## config.mk

```make
export PLATFORM = ihp-sg13g2
export DESIGN_NAME = codec_cfg_scheduler
export DESIGN_NICKNAME = d
export VERILOG_FILES = /design/src/rtl/codec_cfg_pkg.sv /design/src/rtl/codec_cfg_scheduler_fifo.sv /design/src/rtl/codec_cfg_scheduler.sv
export SDC_FILE = /design/constraint.sdc
export NUM_CORES = 1
export LEC_CHECK = 0
export ABC_AREA = 1
export BUFFER_PORTS_ARGS = -buffer_cell sg13g2_buf_2
export CAP_MARGIN = 10
export CORE_MARGIN = 25
export CORE_UTILIZATION = 58
export CTS_CLUSTER_DIAMETER = 50
export DETAILED_ROUTE_END_ITERATION = 8
export PLACE_DENSITY_LB_ADDON = 0.12
export SLEW_MARGIN = 5
export SYNTH_ARGS = -nofsm -noshare
export SYNTH_HDL_FRONTEND = slang
export SYNTH_SLANG_ARGS = --single-unit
```

## constraint.sdc

```tcl
create_clock -name i_clk -period 1.1 [get_ports i_clk]
set_input_delay 0.22 -clock i_clk [delete_from_list [all_inputs] [get_ports i_clk]]
set_output_delay 0.22 -clock i_clk [all_outputs]
set_load 0.02 [all_outputs]
```

## src/rtl/codec_cfg_pkg.sv

```systemverilog
// Shared types and constants for the WM8731 configuration scheduler.
// Holds the FSM state encoding, the 24-bit I2C frame layout and the fixed init table.
package codec_cfg_pkg;

  typedef enum logic [2:0] {
    S_IDLE       = 3'd0,
    S_INIT_ISSUE = 3'd1,
    S_INIT_WAIT  = 3'd2,
    S_READY      = 3'd3,
    S_Q_ISSUE    = 3'd4,
    S_Q_WAIT     = 3'd5
  } state_t;

  typedef struct packed {
    logic [7:0] addr_w;
    logic [6:0] reg_addr;
    logic [8:0] data;
  } cfg_frame_t;

  localparam logic [6:0] DEF_DEV_ADDR = 7'h1A;
  localparam int         INIT_LEN     = 7;

  // Each entry is {reg[6:0], data[8:0]}, replayed in index order.
  localparam logic [15:0] INIT_TABLE [INIT_LEN] = '{
    {7'h0F, 9'h000},
    {7'h06, 9'h000},
    {7'h04, 9'h015},
    {7'h05, 9'h000},
    {7'h07, 9'h042},
    {7'h08, 9'h019},
    {7'h09, 9'h001}
  };

  function automatic cfg_frame_t make_frame(input logic [6:0] dev, input logic [15:0] entry);
    cfg_frame_t f;
    f.addr_w   = {dev, 1'b0};
    f.reg_addr = entry[15:9];
    f.data     = entry[8:0];
    return f;
  endfunction

endpackage

```

## src/rtl/codec_cfg_scheduler_fifo.sv

```systemverilog
// Synchronous FIFO holding runtime register-write requests as {reg, data}.
// Full is decoded from the registered count, so a same-cycle pop never frees a slot.
module cfg_fifo #(
  parameter int WIDTH = 16,
  parameter int DEPTH = 4
) (
  input  logic                       clk,
  input  logic                       rst,
  input  logic                       push,
  input  logic [WIDTH-1:0]           wr_data,
  input  logic                       pop,
  output logic [WIDTH-1:0]           rd_data,
  output logic                       full,
  output logic                       empty,
  output logic [$clog2(DEPTH):0]     count
);
  localparam int AW = $clog2(DEPTH);

  logic [WIDTH-1:0] mem [DEPTH];
  logic [AW-1:0]    wptr;
  logic [AW-1:0]    rptr;
  logic             do_push;
  logic             do_pop;

  assign full    = (count == (AW+1)'(DEPTH));
  assign empty   = (count == '0);
  assign do_push = push && !full;
  assign do_pop  = pop && !empty;
  assign rd_data = mem[rptr];

  always_ff @(posedge clk) begin
    if (rst) begin
      wptr  <= '0;
      rptr  <= '0;
      count <= '0;
    end else begin
      if (do_push) begin
        mem[wptr] <= wr_data;
        wptr      <= wptr + 1'b1;
      end
      if (do_pop) rptr <= rptr + 1'b1;
      case ({do_push, do_pop})
        2'b10:   count <= count + 1'b1;
        2'b01:   count <= count - 1'b1;
        default: count <= count;
      endcase
    end
  end

endmodule

```

## src/rtl/codec_cfg_scheduler.sv

```systemverilog
// Sequences every WM8731 register write over the single I2C link: init table first,
// then queued runtime requests, each sent as a 24-bit frame with NACK retry.
module codec_cfg_scheduler
  import codec_cfg_pkg::*;
#(
  parameter logic [6:0] DEV_ADDR  = DEF_DEV_ADDR,
  parameter int         QDEPTH    = 4,
  parameter int         RETRY_MAX = 3
) (
  input  logic        i_clk,
  input  logic        i_rst,
  input  logic        i_init_start,
  input  logic        i_req_valid,
  output logic        o_req_ready,
  input  logic [6:0]  i_req_reg,
  input  logic [8:0]  i_req_data,
  output logic        o_tx_start,
  output logic [23:0] o_tx_frame,
  input  logic        i_tx_done,
  input  logic        i_tx_nack,
  output logic        o_init_done,
  output logic        o_busy,
  output logic        o_err,
  output state_t      o_dbg_state
);
  // Handshakes: a request transfers on any clock where i_req_valid && o_req_ready.
  // A frame is offered by a one-cycle o_tx_start; i_tx_done (with i_tx_nack) closes it.
  localparam int             RW        = (RETRY_MAX < 1) ? 1 : $clog2(RETRY_MAX + 1);
  localparam logic [RW-1:0]  RETRY_LIM = RW'(RETRY_MAX);
  localparam logic [2:0]     INIT_LAST = 3'(INIT_LEN - 1);
  localparam int             CW        = $clog2(QDEPTH) + 1;

  state_t        state;
  logic [2:0]    init_idx;
  logic [RW-1:0] retry_cnt;
  cfg_frame_t    frame_q;

  logic          q_full;
  logic          q_empty;
  logic [CW-1:0] q_count;
  logic [15:0]   q_head;
  logic          q_pop;
  logic          retry_now;

  assign retry_now   = i_tx_nack && (retry_cnt < RETRY_LIM);
  assign q_pop       = (state == S_Q_WAIT) && i_tx_done && !retry_now;
  assign o_req_ready = !q_full;
  assign o_busy      = !(state == S_IDLE || state == S_READY) || (q_count != '0);
  assign o_tx_frame  = frame_q;
  assign o_dbg_state = state;

  cfg_fifo #(.WIDTH(16), .DEPTH(QDEPTH)) u_fifo (
    .clk     (i_clk),
    .rst     (i_rst),
    .push    (i_req_valid && o_req_ready),
    .wr_data ({i_req_reg, i_req_data}),
    .pop     (q_pop),
    .rd_data (q_head),
    .full    (q_full),
    .empty   (q_empty),
    .count   (q_count)
  );

  always_ff @(posedge i_clk) begin
    if (i_rst) begin
      state       <= S_IDLE;
      init_idx    <= '0;
      retry_cnt   <= '0;
      frame_q     <= '0;
      o_tx_start  <= 1'b0;
      o_init_done <= 1'b0;
      o_err       <= 1'b0;
    end else begin
      o_tx_start <= 1'b0;
      case (state)
        S_IDLE: begin
          if (i_init_start) begin
            init_idx <= '0;
            state    <= S_INIT_ISSUE;
          end
        end
        S_INIT_ISSUE: begin
          o_tx_start <= 1'b1;
          frame_q    <= make_frame(DEV_ADDR, INIT_TABLE[init_idx]);
          state      <= S_INIT_WAIT;
        end
        S_INIT_WAIT: begin
          if (i_tx_done) begin
            if (retry_now) begin
              retry_cnt <= retry_cnt + 1'b1;
              state     <= S_INIT_ISSUE;
            end else begin
              // A frame out of retries is dropped; the table still advances.
              retry_cnt <= '0;
              if (i_tx_nack) o_err <= 1'b1;
              if (init_idx < INIT_LAST) begin
                init_idx <= init_idx + 3'd1;
                state    <= S_INIT_ISSUE;
              end else begin
                o_init_done <= 1'b1;
                state       <= S_READY;
              end
            end
          end
        end
        S_READY: begin
          if (i_init_start) begin
            init_idx    <= '0;
            o_init_done <= 1'b0;
            state       <= S_INIT_ISSUE;
          end else if (!q_empty) begin
            state <= S_Q_ISSUE;
          end
        end
        S_Q_ISSUE: begin
          o_tx_start <= 1'b1;
          frame_q    <= make_frame(DEV_ADDR, q_head);
          state      <= S_Q_WAIT;
        end
        S_Q_WAIT: begin
          if (i_tx_done) begin
            if (retry_now) begin
              retry_cnt <= retry_cnt + 1'b1;
              state     <= S_Q_ISSUE;
            end else begin
              retry_cnt <= '0;
              if (i_tx_nack) o_err <= 1'b1;
              state <= S_READY;
            end
          end
        end
        default: state <= S_IDLE;
      endcase
    end
  end

endmodule

```

---- Yosys cells after proc, flatten, opt, wreduce, memory -nomap -nowiden ----
Memory sizes are Yosys's and may differ from the RTL's. A register that Yosys moved wholly into a read port is not among the register bits.
Index checks and enable logic that the tools add are counted.
Widths: inputs -> output; s select.
word-level totals
  register bits ........................... 42
  memory bits (writable) .................. 64
  ROM bits ................................ 128
  bits of input ports ..................... 22
  output and inout bits ................... 32
  word-level logic and storage cells ...... 99
  memories kept ........................... 2
memories
  memory            words  width  read ports  clocked after Yosys merged registers in  wr ports  line                            text
  (name not given)  8      16     1           0                                        0         codec_cfg_scheduler.sv:84       frame_q <= make_frame(DEV_ADDR, INIT_TABLE[init_idx]);
  u_fifo.mem        4      16     1           1                                        1         codec_cfg_scheduler_fifo.sv:19  logic [WIDTH-1:0] mem [DEPTH];
cells by class
  add/sub/neg operators ................... 6
  magnitude comparators ................... 3
  equality and inequality tests ........... 17
  muxes and demuxes ....................... 30
  bitwise gates (word level) .............. 2
  reduce and logical (&&, ||, !) cells .... 27
operator list
  cell                 number
  $pmux 24 s2          1
  $mux 16              2
  $mux 3               10
  $pmux 3 s6           1
  $ne 2x2->1 const B   7
  $pmux 3 s2           2
  $mux 2               5
  $reduce_and 5->1     2
  $eq 3x3->1 const B   3
  $mux 1               8
  $reduce_and 4->1     2
  $reduce_bool 2->1    4
  $add 2x1->2 const B  3
  $add 3x1->3 const B  2
  $eq 3x2->1 const B   2
  $logic_and 1x1->1    6
  $logic_not 3->1      2
  $reduce_or 2->1      3
  $ge 4x4->1 const B   1
  $logic_not 1->1      4
  $not 3->4            1
  $eq 3x1->1 const B   1
  $lt 3x3->1 const B   1
  $ne 3x3->1 const B   1
  other kinds (10)     11

---- Logic depth before layout (Yosys ltp) ----
Gate-level depths: netlist (run 1).
  depth in word-level cells ............... 7
  depth in mapped cells ................... 11
  depth with buffers taken out ............ 9

---- Hierarchy ----
From an unflattened synthesis (run 1), not the netlist that was laid out.
second synthesis, totals
  cell total of the unflattened synthesis .. 579
  area total of the unflattened synthesis .. 8,924.1 um^2
modules (own cells, without submodules)
  module               instances  cells each  area an instance (um^2)  sequential area each (um^2)
  cfg_fifo             1          375         6,106.7                  3,576.2
  codec_cfg_scheduler  1          204         2,817.4                  1,371.7

---- Worst setup path before layout (run 1) ----
No wires, ideal clock.
  path type ............................... reg2reg
  start point ............................. register state[2] (netlist: o_dbg_state[2])
  end point ............................... register u_fifo.count[0]
  library setup time ...................... 122 ps
  arrival ................................. 917 ps
  data required time ...................... 978 ps
  slack ................................... 61 ps
  stages on the path, launching flop included .. 8
  buffers on the path ..................... 1
  period minus slack after synthesis ...... 1,039 ps
  cell sequence ........................... dfrbpq_1 buf_8 nand3_1 nor2_1 nand2_2 xnor2_1 xnor2_1 nor2_1
between the ends
  word-level cells in the longest chain between the ends .. 6
  elaborated cells on any way between the ends .. 8
ends and longest elaborated chain
  item                                                    line                            text
  start: declaration                                      codec_cfg_scheduler.sv:33       state_t state;
  start signal: assignment                                codec_cfg_scheduler.sv:66       state <= S_IDLE;
  start signal: assignment                                codec_cfg_scheduler.sv:79       state <= S_INIT_ISSUE;
  start signal: assignment                                codec_cfg_scheduler.sv:85       state <= S_INIT_WAIT;
  $eq 3x3->1 (*)                                          codec_cfg_scheduler.sv:46       assign q_pop = (state == S_Q_WAIT) && i_tx_done && !retry_now;
  $logic_and 1x1->1 (*) (2 in series)                     codec_cfg_scheduler.sv:46
  $logic_and 1x1->1 (*)                                   codec_cfg_scheduler_fifo.sv:28  assign do_pop = pop && !empty;
  $eq 2x1->1 / $eq 2x2->1 (equally long branches)         codec_cfg_scheduler_fifo.sv:42  case ({do_push, do_pop})
  $pmux 3 s2 / $reduce_bool 2->1 (equally long branches)  -
  end signal: assignment                                  codec_cfg_scheduler_fifo.sv:43  2'b10: count <= count + 1'b1;
  end signal: assignment                                  codec_cfg_scheduler_fifo.sv:44  2'b01: count <= count - 1'b1;
  end signal: assignment                                  codec_cfg_scheduler_fifo.sv:45  default: count <= count;
  end: declaration                                        codec_cfg_scheduler_fifo.sv:15  output logic [$clog2(DEPTH):0] count
Mark *: on every way between the ends. The rest lies on a longest branch, timed or not.
A chain may end at the register's enable or synchronous reset.

---- Final worst setup path (run 1) ----
  start point ............................. register state[0] (netlist: o_dbg_state[0])
  end point ............................... output port o_busy
between the ends
  word-level cells in the longest chain between the ends .. 4
  elaborated cells on any way between the ends .. 5
ends and longest elaborated chain
  item                                                  line                       text
  $eq 3x2->1 / $logic_not 3->1 (equally long branches)  codec_cfg_scheduler.sv:48  assign o_busy = !(state == S_IDLE || state == S_READY) || (q_count != '0);
  $logic_or 1x1->1 (*)                                  codec_cfg_scheduler.sv:48
  $logic_not 1->1 (*)                                   codec_cfg_scheduler.sv:48
  $logic_or 1x1->1 (*)                                  codec_cfg_scheduler.sv:48
  end: declaration                                      codec_cfg_scheduler.sv:22  output logic o_busy,
Marked as above.

==> results.toml, run 1 <==
[job]
cap_violations = 0

[pwr]
comb_power_share = 0.253
peakVddDrop_mv = 15.7
p_total_mw = 11.4
seq_power_share = 0.566
p_leak_nw = 287
power_density_nw_per_um2 = 988
internal_power_mw = 8.47
switching_share = 0.259
clkPwrFrac = 0.181
p_switching_mw = 2.96

[setup_path]
crit_family = "buffers and inverters"
cp_max_fo = 4
start_kind = "register"
path_cells = "buf_2 > nor2_2 > inv_2 > o21ai_1 > nand2_1 > buf_2"
critPathBufInv = 3
max_stage_delay_ns = 0.20
cpMostUsedCell = "buf_2"
path_class = "reg -> out"
worstPathRequired_ns = 0.88
cp_slowest_cell = "dfrbpq_2"
arrival_ns = 1.08
endpoint_kind = "output port"

[global_routing]
grt_pass1_vias = 4404
grt_overflow = 0
grt_pass1_wl_mm = 28.4
track_usage = 0.0804
antenna_found_initial = 0
grt_max_degree = 17

[logic_synthesis]
synth_area_sq_um = 9000
synth_area_per_cell_sq_um = 15.4
synth-seq-cells = 101
synth_warnings = 1
ys_seq_area_frac = 0.550
synth.distinct_cells = 28
syn_inst = 586

[route]
num_vias = 4597
finalWirelength_mm = 18.9
wl_per_cell_um = 22.8
ant_nets = 0
drc_errors = 0
drt_pass1_iterations = 4
via_per_inst = 5.55
drt-initial-drc-count = 316

[timing]
fin_crit_sh = 1.18
fin_crit_ns = 1.30
setup_ws_ns = -0.196
setup_viol = 39
skew_ns = 0.00579
maxSlewViolCount = 0
slew_headroom = 0.914
fmax_ghz = 0.771
final.setup.tns_ns = -1.41
hold_viol_final = 0
rsz0062_at_grt = "yes"
worst_slew_pin_slew_ns = 0.214
drv_fanout = 1

[run_status]
violations = "max-fanout violations, negative setup slack"
status = "finished, violations left"

[placement]
dp.cells = 762
hpwl_mm = 13.8
placed_area_sq_um = 10400
place.gp.congestion = 0.500
port_buffers = 48

[worst_hold_path]
hp-class = "in -> reg"

[cells_and_area]
multiInputGateArea_sq_um = 3390
ff_latch_area_sq_um = 4960
area_delta_synth_final_pct = 28.5
fillCellCount = 651
final_cells = 828
layout-drive-gt1-share = 0.197
stdcell_area_sq_um = 11600
antenna_cells = 0
fin_nets = 841

[floorplanning]
dieArea_sq_um = 30500
die_h_um = 175
taps = 0
initial_core_util = 0.601
coreArea_sq_um = 15000
pin_count = 54
row_count = 32
die_w_um = 175

[clocking]
cts.sinks = 101
clock_path_buffers = 2
cts_buffers = 17
clk_latency_ns = 0.34
cts_root_buf = "buf_4"
h-tree-depth = 4
cts_tree = "done"
clkTransAtPathRegs_ns = 0.04
routing by layer:
layer / global-route usage / wire length [um] / up-vias
Metal3: 0.122 / 7950 / 137
Metal1: - / - / 2362
Metal2: 0.208 / 10100 / 2096
Metal5: 0 / 40 / -
Metal4: 0.00203 / 826 / 2
power by group through the flow:
stage	Combinational (mW)	Clock [mW]	Sequential [mW]
CTS	2.44	2.09	6.46
finish	2.89	2.07	6.47
detailed placement	2.29	0	6.52
global placement	2.22	0	6.49
floorplan	1.51	0	6.55
global route	3.18	2.23	6.53
Yosys cell counts:
cell type  number  area, sq um
buf_1          21          152
tielo           1         7.26
nor2b_1         3         27.2
nor3_1         11         99.8
mux2_1          2         36.3
tiehi           1         7.26
and2_1          2         18.1
nor2b_2         2         25.4
buf_4           4         58.1
nor2_2          8         87.1
buf_2          12          109
nand2_2         6         65.3
inv_1          54          294
xnor2_1         2         29.0
a22oi_1         5         54.2
o21ai_1       100          907
nand2_1       105          762
inv_2           6         43.5
a21o_1          2         25.4
a21oi_1        45          408
nor2_1         32          232
a221oi_1        3         43.5
nand2b_1       17          154
buf_8           2         47.2
dfrbpq_1      101         4950
nand4_1         1         10.9
nand3_1        36          327
inv_4           2         21.8
per-stage QoR:
stage	utilization	hold WS, ns	setup slack, ns
after global routing	0.772	0.0803	-0.287
after floorplan	-	0.265	0.0611
after global placement	0.694	0.271	-0.00905
after detailed placement	0.694	0.278	-0.0402
after CTS	0.734	0.0828	-0.143
final	0.772	0.106	-0.196
registers in the layout, indices dropped and copies added, names as in the netlist, named ones only:
name          cells
o_tx_start        1
o_init_done       1
init_idx          3
retry_cnt         2
u_fifo.count      3
o_dbg_state       3
u_fifo.wptr       2
u_fifo.rptr       2
u_fifo.mem       64
o_tx_frame       17
o_err             1
layout make-up:
| class | instances | share of cell area |
|---|---|---|
| tie cells | 106 | 0.0665 |
| inverters | 62 | 0.0322 |
| repair buffers | 149 | 0.140 |
| multi-input cells | 382 | 0.293 |
| flip-flops and latches | 101 | 0.429 |
| clock buffers | 17 | 0.0339 |
| clock inverters | 11 | 0.00518 |
worst register-to-register path, stage delays in order, from the launching register on:
cell and delay [ns]:
dfrbpq_2 0.21, buf_1 0.09, buf_8 0.08, nand3_1 0.05, buf_2 0.09, nand2_2 0.05
nand2_1 0.03, nand3_1 0.19, buf_1 0.13, a21oi_2 0.06, and2_1 0.09
path summary, 6_finish.rpt:
check,slack [ns],startpoint,depth (start not counted),to
min reg2reg,0.29,o_init_done$_SDFFE_PP0P_,2,o_init_done$_SDFFE_PP0P_
min,0.11,i_tx_nack,3,o_err$_SDFFE_PP0P_
max,-0.20,o_dbg_state[0]$_SDFFE_PP0P_,6,o_busy
max reg2reg,-0.09,o_dbg_state[2]$_SDFFE_PP0P_,10,o_dbg_state[1]$_SDFFE_PP0P_
cell families (layout without fill, tap and decap cells):
kind of cell / count (synthesis) / after routing / share of synthesized area
AO/OA/AOI/OAI: 155 / 155 / 0.160
XOR/XNOR: 2 / 2 / 0.00323
buffers and inverters: 101 / 239 / 0.0806
flip-flops: 101 / 101 / 0.550
multiplexers: 2 / 2 / 0.00403
other: 2 / 106 / 0.00161
AND/OR/NAND/NOR: 223 / 223 / 0.201
cells in the final DEF (no fill, tap or decap), types with 3 or more instances in the layout:
cell      count
nand2_1     102
inv_2         7
buf_2        65
nor2b_1       3
a221oi_1      3
nand2_2       9
a21oi_1      40
o21ai_1     100
dfrbpq_1     96
dfrbpq_2      5
nor3_2        3
tiehi       101
a22oi_1       5
nor2_1       26
tielo         5
buf_8        37
buf_1        52
nor2_2       14
inv_1        62
buf_4        12
nand2b_1     17
nand3_1      36
inv_4         4
nor3_1        8
a21oi_2       5
repair_timing:
| item | in CTS | in global routing |
|---|---|---|
| gates cloned | 0 | 0 |
| setup buffers | 11 | 28 |
| resized for setup | 13 | 65 |
| pin swaps | 4 | 27 |
| hold buffers | 0 | 0 |
| setup endpoints to repair | 27 | 92 |
Power figures use the tool's default switching activity.
==> inputs of run 2 (changes only) <==
--- a/config.mk
+++ b/config.mk
@@ -9,7 +9,7 @@
 export BUFFER_PORTS_ARGS = -buffer_cell sg13g2_buf_2
 export CAP_MARGIN = 10
 export CORE_MARGIN = 25
-export CORE_UTILIZATION = 58
+export CORE_UTILIZATION = 60
 export CTS_CLUSTER_DIAMETER = 50
 export DETAILED_ROUTE_END_ITERATION = 8
 export PLACE_DENSITY_LB_ADDON = 0.12
==> constraint.sdc (replaced) <==
create_clock -name i_clk -period 1.6 [get_ports i_clk]
set_input_delay 0.32 -clock i_clk [delete_from_list [all_inputs] [get_ports i_clk]]
set_output_delay 0.32 -clock i_clk [all_outputs]
set_load 0.02 [all_outputs]
==> run 2 against run 1 <==
Effect of this change:
- the flow finishes with violations (max-fanout violations)
- via count decreased by 6.4%
- sequential share of layout area increased by 3.8 points
- clock skew decreased by 0.0013 ns
- final cell count decreased by 6.6%
- critical endpoint is now u_fifo.mem[1][8]$_DFFE_PP_
==> results.toml, run 2 (synthesis results as in run 1) <==
[floorplanning]
coreArea_sq_um = 14700
pin_count = 54
die_h_um = 172
taps = 0
row_count = 32
initial_core_util = 0.610
die_w_um = 172
dieArea_sq_um = 29700

[route]
wl_per_cell_um = 21.6
num_vias = 4303
finalWirelength_mm = 16.7
drt_pass1_iterations = 4
via_per_inst = 5.57
drt-initial-drc-count = 234
drc_errors = 0
ant_nets = 0

[setup_path]
worstPathRequired_ns = 1.82
cp_max_fo = 8
path_cells = "nor2_2 > nand2_2 > nand2_2 > inv_4 > nand2_2 > inv_1 > nand3_1 > buf_1 > nand2_1 > o21ai_1"
start_kind = "register"
crit_path_end = "u_fifo.mem[1][8]$_DFFE_PP_"
cp_num_cells = 10
cpMostUsedCell = "nand2_2"
regToRegSetupSlack_ns = 0.20
r2r_start = "u_fifo.count[0]$_SDFFE_PP0P_"
max_stage_delay_ns = 0.31
crit_family = "simple AND/OR/NAND/NOR gates"
cp-startpoint = "u_fifo.count[0]$_SDFFE_PP0P_"
path_class = "reg -> reg"
arrival_ns = 1.62
endpoint_kind = "register"
critPathBufInv = 3
reg2reg_to = "u_fifo.mem[1][8]$_DFFE_PP_"
cp_slowest_cell = "nand3_1"
rr_worst_depth = 10

[pwr]
p_leak_nw = 308
peakVddDrop_mv = 23.3
power_density_nw_per_um2 = 694
p_total_mw = 7.36

[global_routing]
grt_overflow = 0
grt_pass1_wl_mm = 27.1
grt_max_degree = 17
grt_pass1_vias = 4323
antenna_found_initial = 0
track_usage = 0.0795

[cells_and_area]
final_cells = 773
final_cell_mix = "nand2_1, dfrbpq_1, tiehi"
final_common_cell = "nand2_1"
fin_nets = 786
layout-drive-gt1-share = 0.116
area_delta_synth_final_pct = 17.9
stdcell_area_sq_um = 10600
largest_reg_flops = 64
final_util = 0.720
antenna_cells = 0
top_register = "u_fifo.mem"

[timing]
skew_ns = 0.00451
fin_crit_ns = 1.40
fin_crit_sh = 0.873
hold_viol_final = 0
setup_ws_ns = 0.203
holdWs_ns = 0.165
rsz0062_at_grt = "no"
drv_fanout = 1
final.setup.tns_ns = 0
fmax_ghz = 0.716
setup_viol = 0
worst_slew_pin_slew_ns = 0.350
slew_headroom = 0.860
maxSlewViolCount = 0

[clocking]
clkTransAtPathRegs_ns = 0.04
cts_tree = "done"
clock_path_buffers = 2
cts.sinks = 101
postCtsSetupBuffers = 0
ctsHoldBuffers = 0
clk_latency_ns = 0.34
cts_buffers = 17
cts_repair_resize_count = 0
h-tree-depth = 4
cts_root_buf = "buf_4"

[placement]
placed_area_sq_um = 10200
hpwl_mm = 13.3
place.gp.congestion = 0.494
dp_slack_ns = 0.178
port_buffers = 48
dp.cells = 745

[run_status]
status = "finished, violations left"
violations = "max-fanout violations"

[job]
cap_violations = 0

[worst_hold_path]
hp-class = "in -> reg"
run 2: changes by cell type in the layout (fill, tap and decap cells not counted), sizes merged:
cell / before / now
buf: 166 / 111
run 2: worst min-delay path by stage:
stage	start	cells after the start	end	slack [ns]
detailed placement	u_fifo.mem[0][4]$_DFFE_PP_	2	u_fifo.mem[0][4]$_DFFE_PP_	0.28
global placement	o_init_done$_SDFFE_PP0P_	2	o_init_done$_SDFFE_PP0P_	0.27
finish	i_rst	2	o_err$_SDFFE_PP0P_	0.16
CTS	i_rst	2	o_err$_SDFFE_PP0P_	0.15
floorplan	u_fifo.mem[1][2]$_DFFE_PP_	2	u_fifo.mem[1][2]$_DFFE_PP_	0.27
global route	i_rst	2	o_err$_SDFFE_PP0P_	0.15
run 2: where the power goes:
part           total (mW)  internal (mW)  switching (mW)
registers            4.45           4.21           0.242
logic                1.52          0.543           0.977
clock network        1.39          0.776           0.618
run 2: layout make-up:
cell class | count | area (sq um)
Clock buffer | 17 | 392
Clock inverter | 11 | 59.9
Fill cell | 710 | 4140
Inverter | 62 | 359
Multi-Input combinational cell | 382 | 3310
Sequential cell | 101 | 4950
Tie cell | 106 | 769
Timing Repair Buffer | 94 | 771
run 2: layer usage:
layer,up-vias,track usage,wire length (um)
Metal5,-,0,14
Metal4,4,0,672
Metal3,127,0.123,7410
Metal2,1910,0.204,8580
Metal1,2262,-,-
==> inputs of run 3 (changes only) <==
--- a/config.mk
+++ b/config.mk
@@ -9,8 +9,9 @@
 export BUFFER_PORTS_ARGS = -buffer_cell sg13g2_buf_2
 export CAP_MARGIN = 10
 export CORE_MARGIN = 25
-export CORE_UTILIZATION = 60
+export CORE_UTILIZATION = 55
 export CTS_CLUSTER_DIAMETER = 50
+export CTS_CLUSTER_SIZE = 7
 export DETAILED_ROUTE_END_ITERATION = 8
 export PLACE_DENSITY_LB_ADDON = 0.12
 export SLEW_MARGIN = 5
==> run 3 against run 2 <==
Effect of this change:
- worst setup slack improved by 0.00095 ns
- count of clock-buffer cells in the layout unchanged
- largest cell class unchanged
- critical endpoint unchanged
- clock skew increased by 0.0065 ns
- final cell count decreased by 0.26%
- the flow still finishes with violations (max-fanout violations)
- die area increased by 6.4%
- via count decreased by 1.3%
==> results.toml, run 3 (synthesis results as in run 1) <==
[route]
ant_nets = 0
via_per_inst = 5.51
finalWirelength_mm = 16.9
drt_pass1_iterations = 4
drc_errors = 0
num_vias = 4246
wl_per_cell_um = 22.0
drt-initial-drc-count = 261

[placement]
hpwl_mm = 13.4
port_buffers = 48
place.gp.congestion = 0.512

[cells_and_area]
fillCellCount = 825
final_common_cell = "nand2_1"
multiInputGateArea_sq_um = 3310
largest_reg_flops = 64
layout-drive-gt1-share = 0.119
ff_latch_area_sq_um = 4950
top_register = "u_fifo.mem"
antenna_cells = 0
area_delta_synth_final_pct = 17.8
fin_nets = 784
final_cell_mix = "nand2_1, dfrbpq_1, tiehi"

[clocking]
cts_buffers = 17
h-tree-depth = 4
clkTransAtPathRegs_ns = 0.04
clk_latency_ns = 0.33
cts_repair_resize_count = 0
cts.sinks = 101
ctsHoldBuffers = 0
cts_root_buf = "buf_4"
clock_path_buffers = 2
cts_tree = "done"
postCtsSetupBuffers = 0

[global_routing]
grt_max_degree = 17
grt_overflow = 0
track_usage = 0.0748
grt_pass1_wl_mm = 27.0
grt_pass1_vias = 4229
antenna_found_initial = 0

[timing]
skew_ns = 0.0110
hold_viol_final = 0
fin_crit_ns = 1.40
fin_crit_sh = 0.872
final.setup.tns_ns = 0
worst_slew_pin_slew_ns = 0.332
setup_viol = 0
fmax_ghz = 0.716
drv_fanout = 1
maxSlewViolCount = 0
slew_headroom = 0.868
holdWs_ns = 0.205
rsz0062_at_grt = "no"

[setup_path]
start_kind = "register"
arrival_ns = 1.59
worstPathRequired_ns = 1.79
path_class = "reg -> reg"
cp_max_fo = 8
endpoint_kind = "register"

[pwr]
p_total_mw = 7.35
power_density_nw_per_um2 = 693
peakVddDrop_mv = 14.2
seq_power_share = 0.604
clkPwrFrac = 0.190
comb_power_share = 0.206
p_switching_mw = 1.82
internal_power_mw = 5.52
p_leak_nw = 374
switching_share = 0.248

[floorplanning]
die_w_um = 178
initial_core_util = 0.567
pin_count = 54
coreArea_sq_um = 15900
dieArea_sq_um = 31700
taps = 0
row_count = 33
die_h_um = 178

[run_status]
status = "finished, violations left"
violations = "max-fanout violations"

[job]
cap_violations = 0

[worst_hold_path]
hp-class = "in -> reg"
==> run 3: cell count changes in the layout (fill, tap and decap cells not counted) <==
cell / delta
buf_1: -4
buf_2: +1
buf_4: +1
==> run 3: routing by layer <==
layer / GRT usage / wire [um] / up-vias
Metal2: 0.187 / 8890 / 1904
Metal5: 0 / 0 / -
Metal3: 0.120 / 7580 / 103
Metal1: - / - / 2239
Metal4: 0 / 470 / 0
==> run 3: worst paths after layout <==
path	endpoint	slack, ns	cells after the start	from
setup / recovery	u_fifo.mem[1][8]$_DFFE_PP_	0.20	9	u_fifo.count[0]$_SDFFE_PP0P_
hold reg to reg	o_init_done$_SDFFE_PP0P_	0.29	2	o_init_done$_SDFFE_PP0P_
hold / removal	o_err$_SDFFE_PP0P_	0.20	3	i_tx_nack
setup reg to reg	u_fifo.mem[1][8]$_DFFE_PP_	0.20	9	u_fifo.count[0]$_SDFFE_PP0P_
==> run 3: worst max-delay path: stages, from the launching register on <==
cell      delay [ns]
dfrbpq_1        0.23
nor2_2          0.09
nand2_2         0.04
nand2_2         0.09
inv_4           0.06
nand2_2         0.06
inv_1           0.07
nand3_1         0.29
buf_1           0.21
o21ai_1         0.11
==> run 3: per-stage QoR <==
stage	cells	worst slack [ns]	area, sq um	util
2_1_floorplan	690	0.561	9760	-
3_3_place_gp	742	0.251	10100	0.640
3_5_place_dp	743	0.202	10200	0.640
4_1_cts	771	0.205	10600	0.668
5_1_grt	771	0.0584	10600	0.668
6_report	771	0.204	10600	0.668
==> run 3: power by group through the flow <==
stage,registers [mW],clock network [mW],logic (mW)
global placement,4.47,0,1.47
CTS,4.44,1.43,1.51
global route,4.49,1.52,1.71
floorplan,4.50,0,1.04
detailed placement,4.48,0,1.51
finish,4.44,1.39,1.51
==> run 3: cell type report <==
class	instances	area share
inverters	62	0.0339
repair buffers	92	0.0722
flip-flops and latches	101	0.466
clock buffers	17	0.0369
multi-input cells	382	0.312
clock inverters	11	0.00564
tie cells	106	0.0725
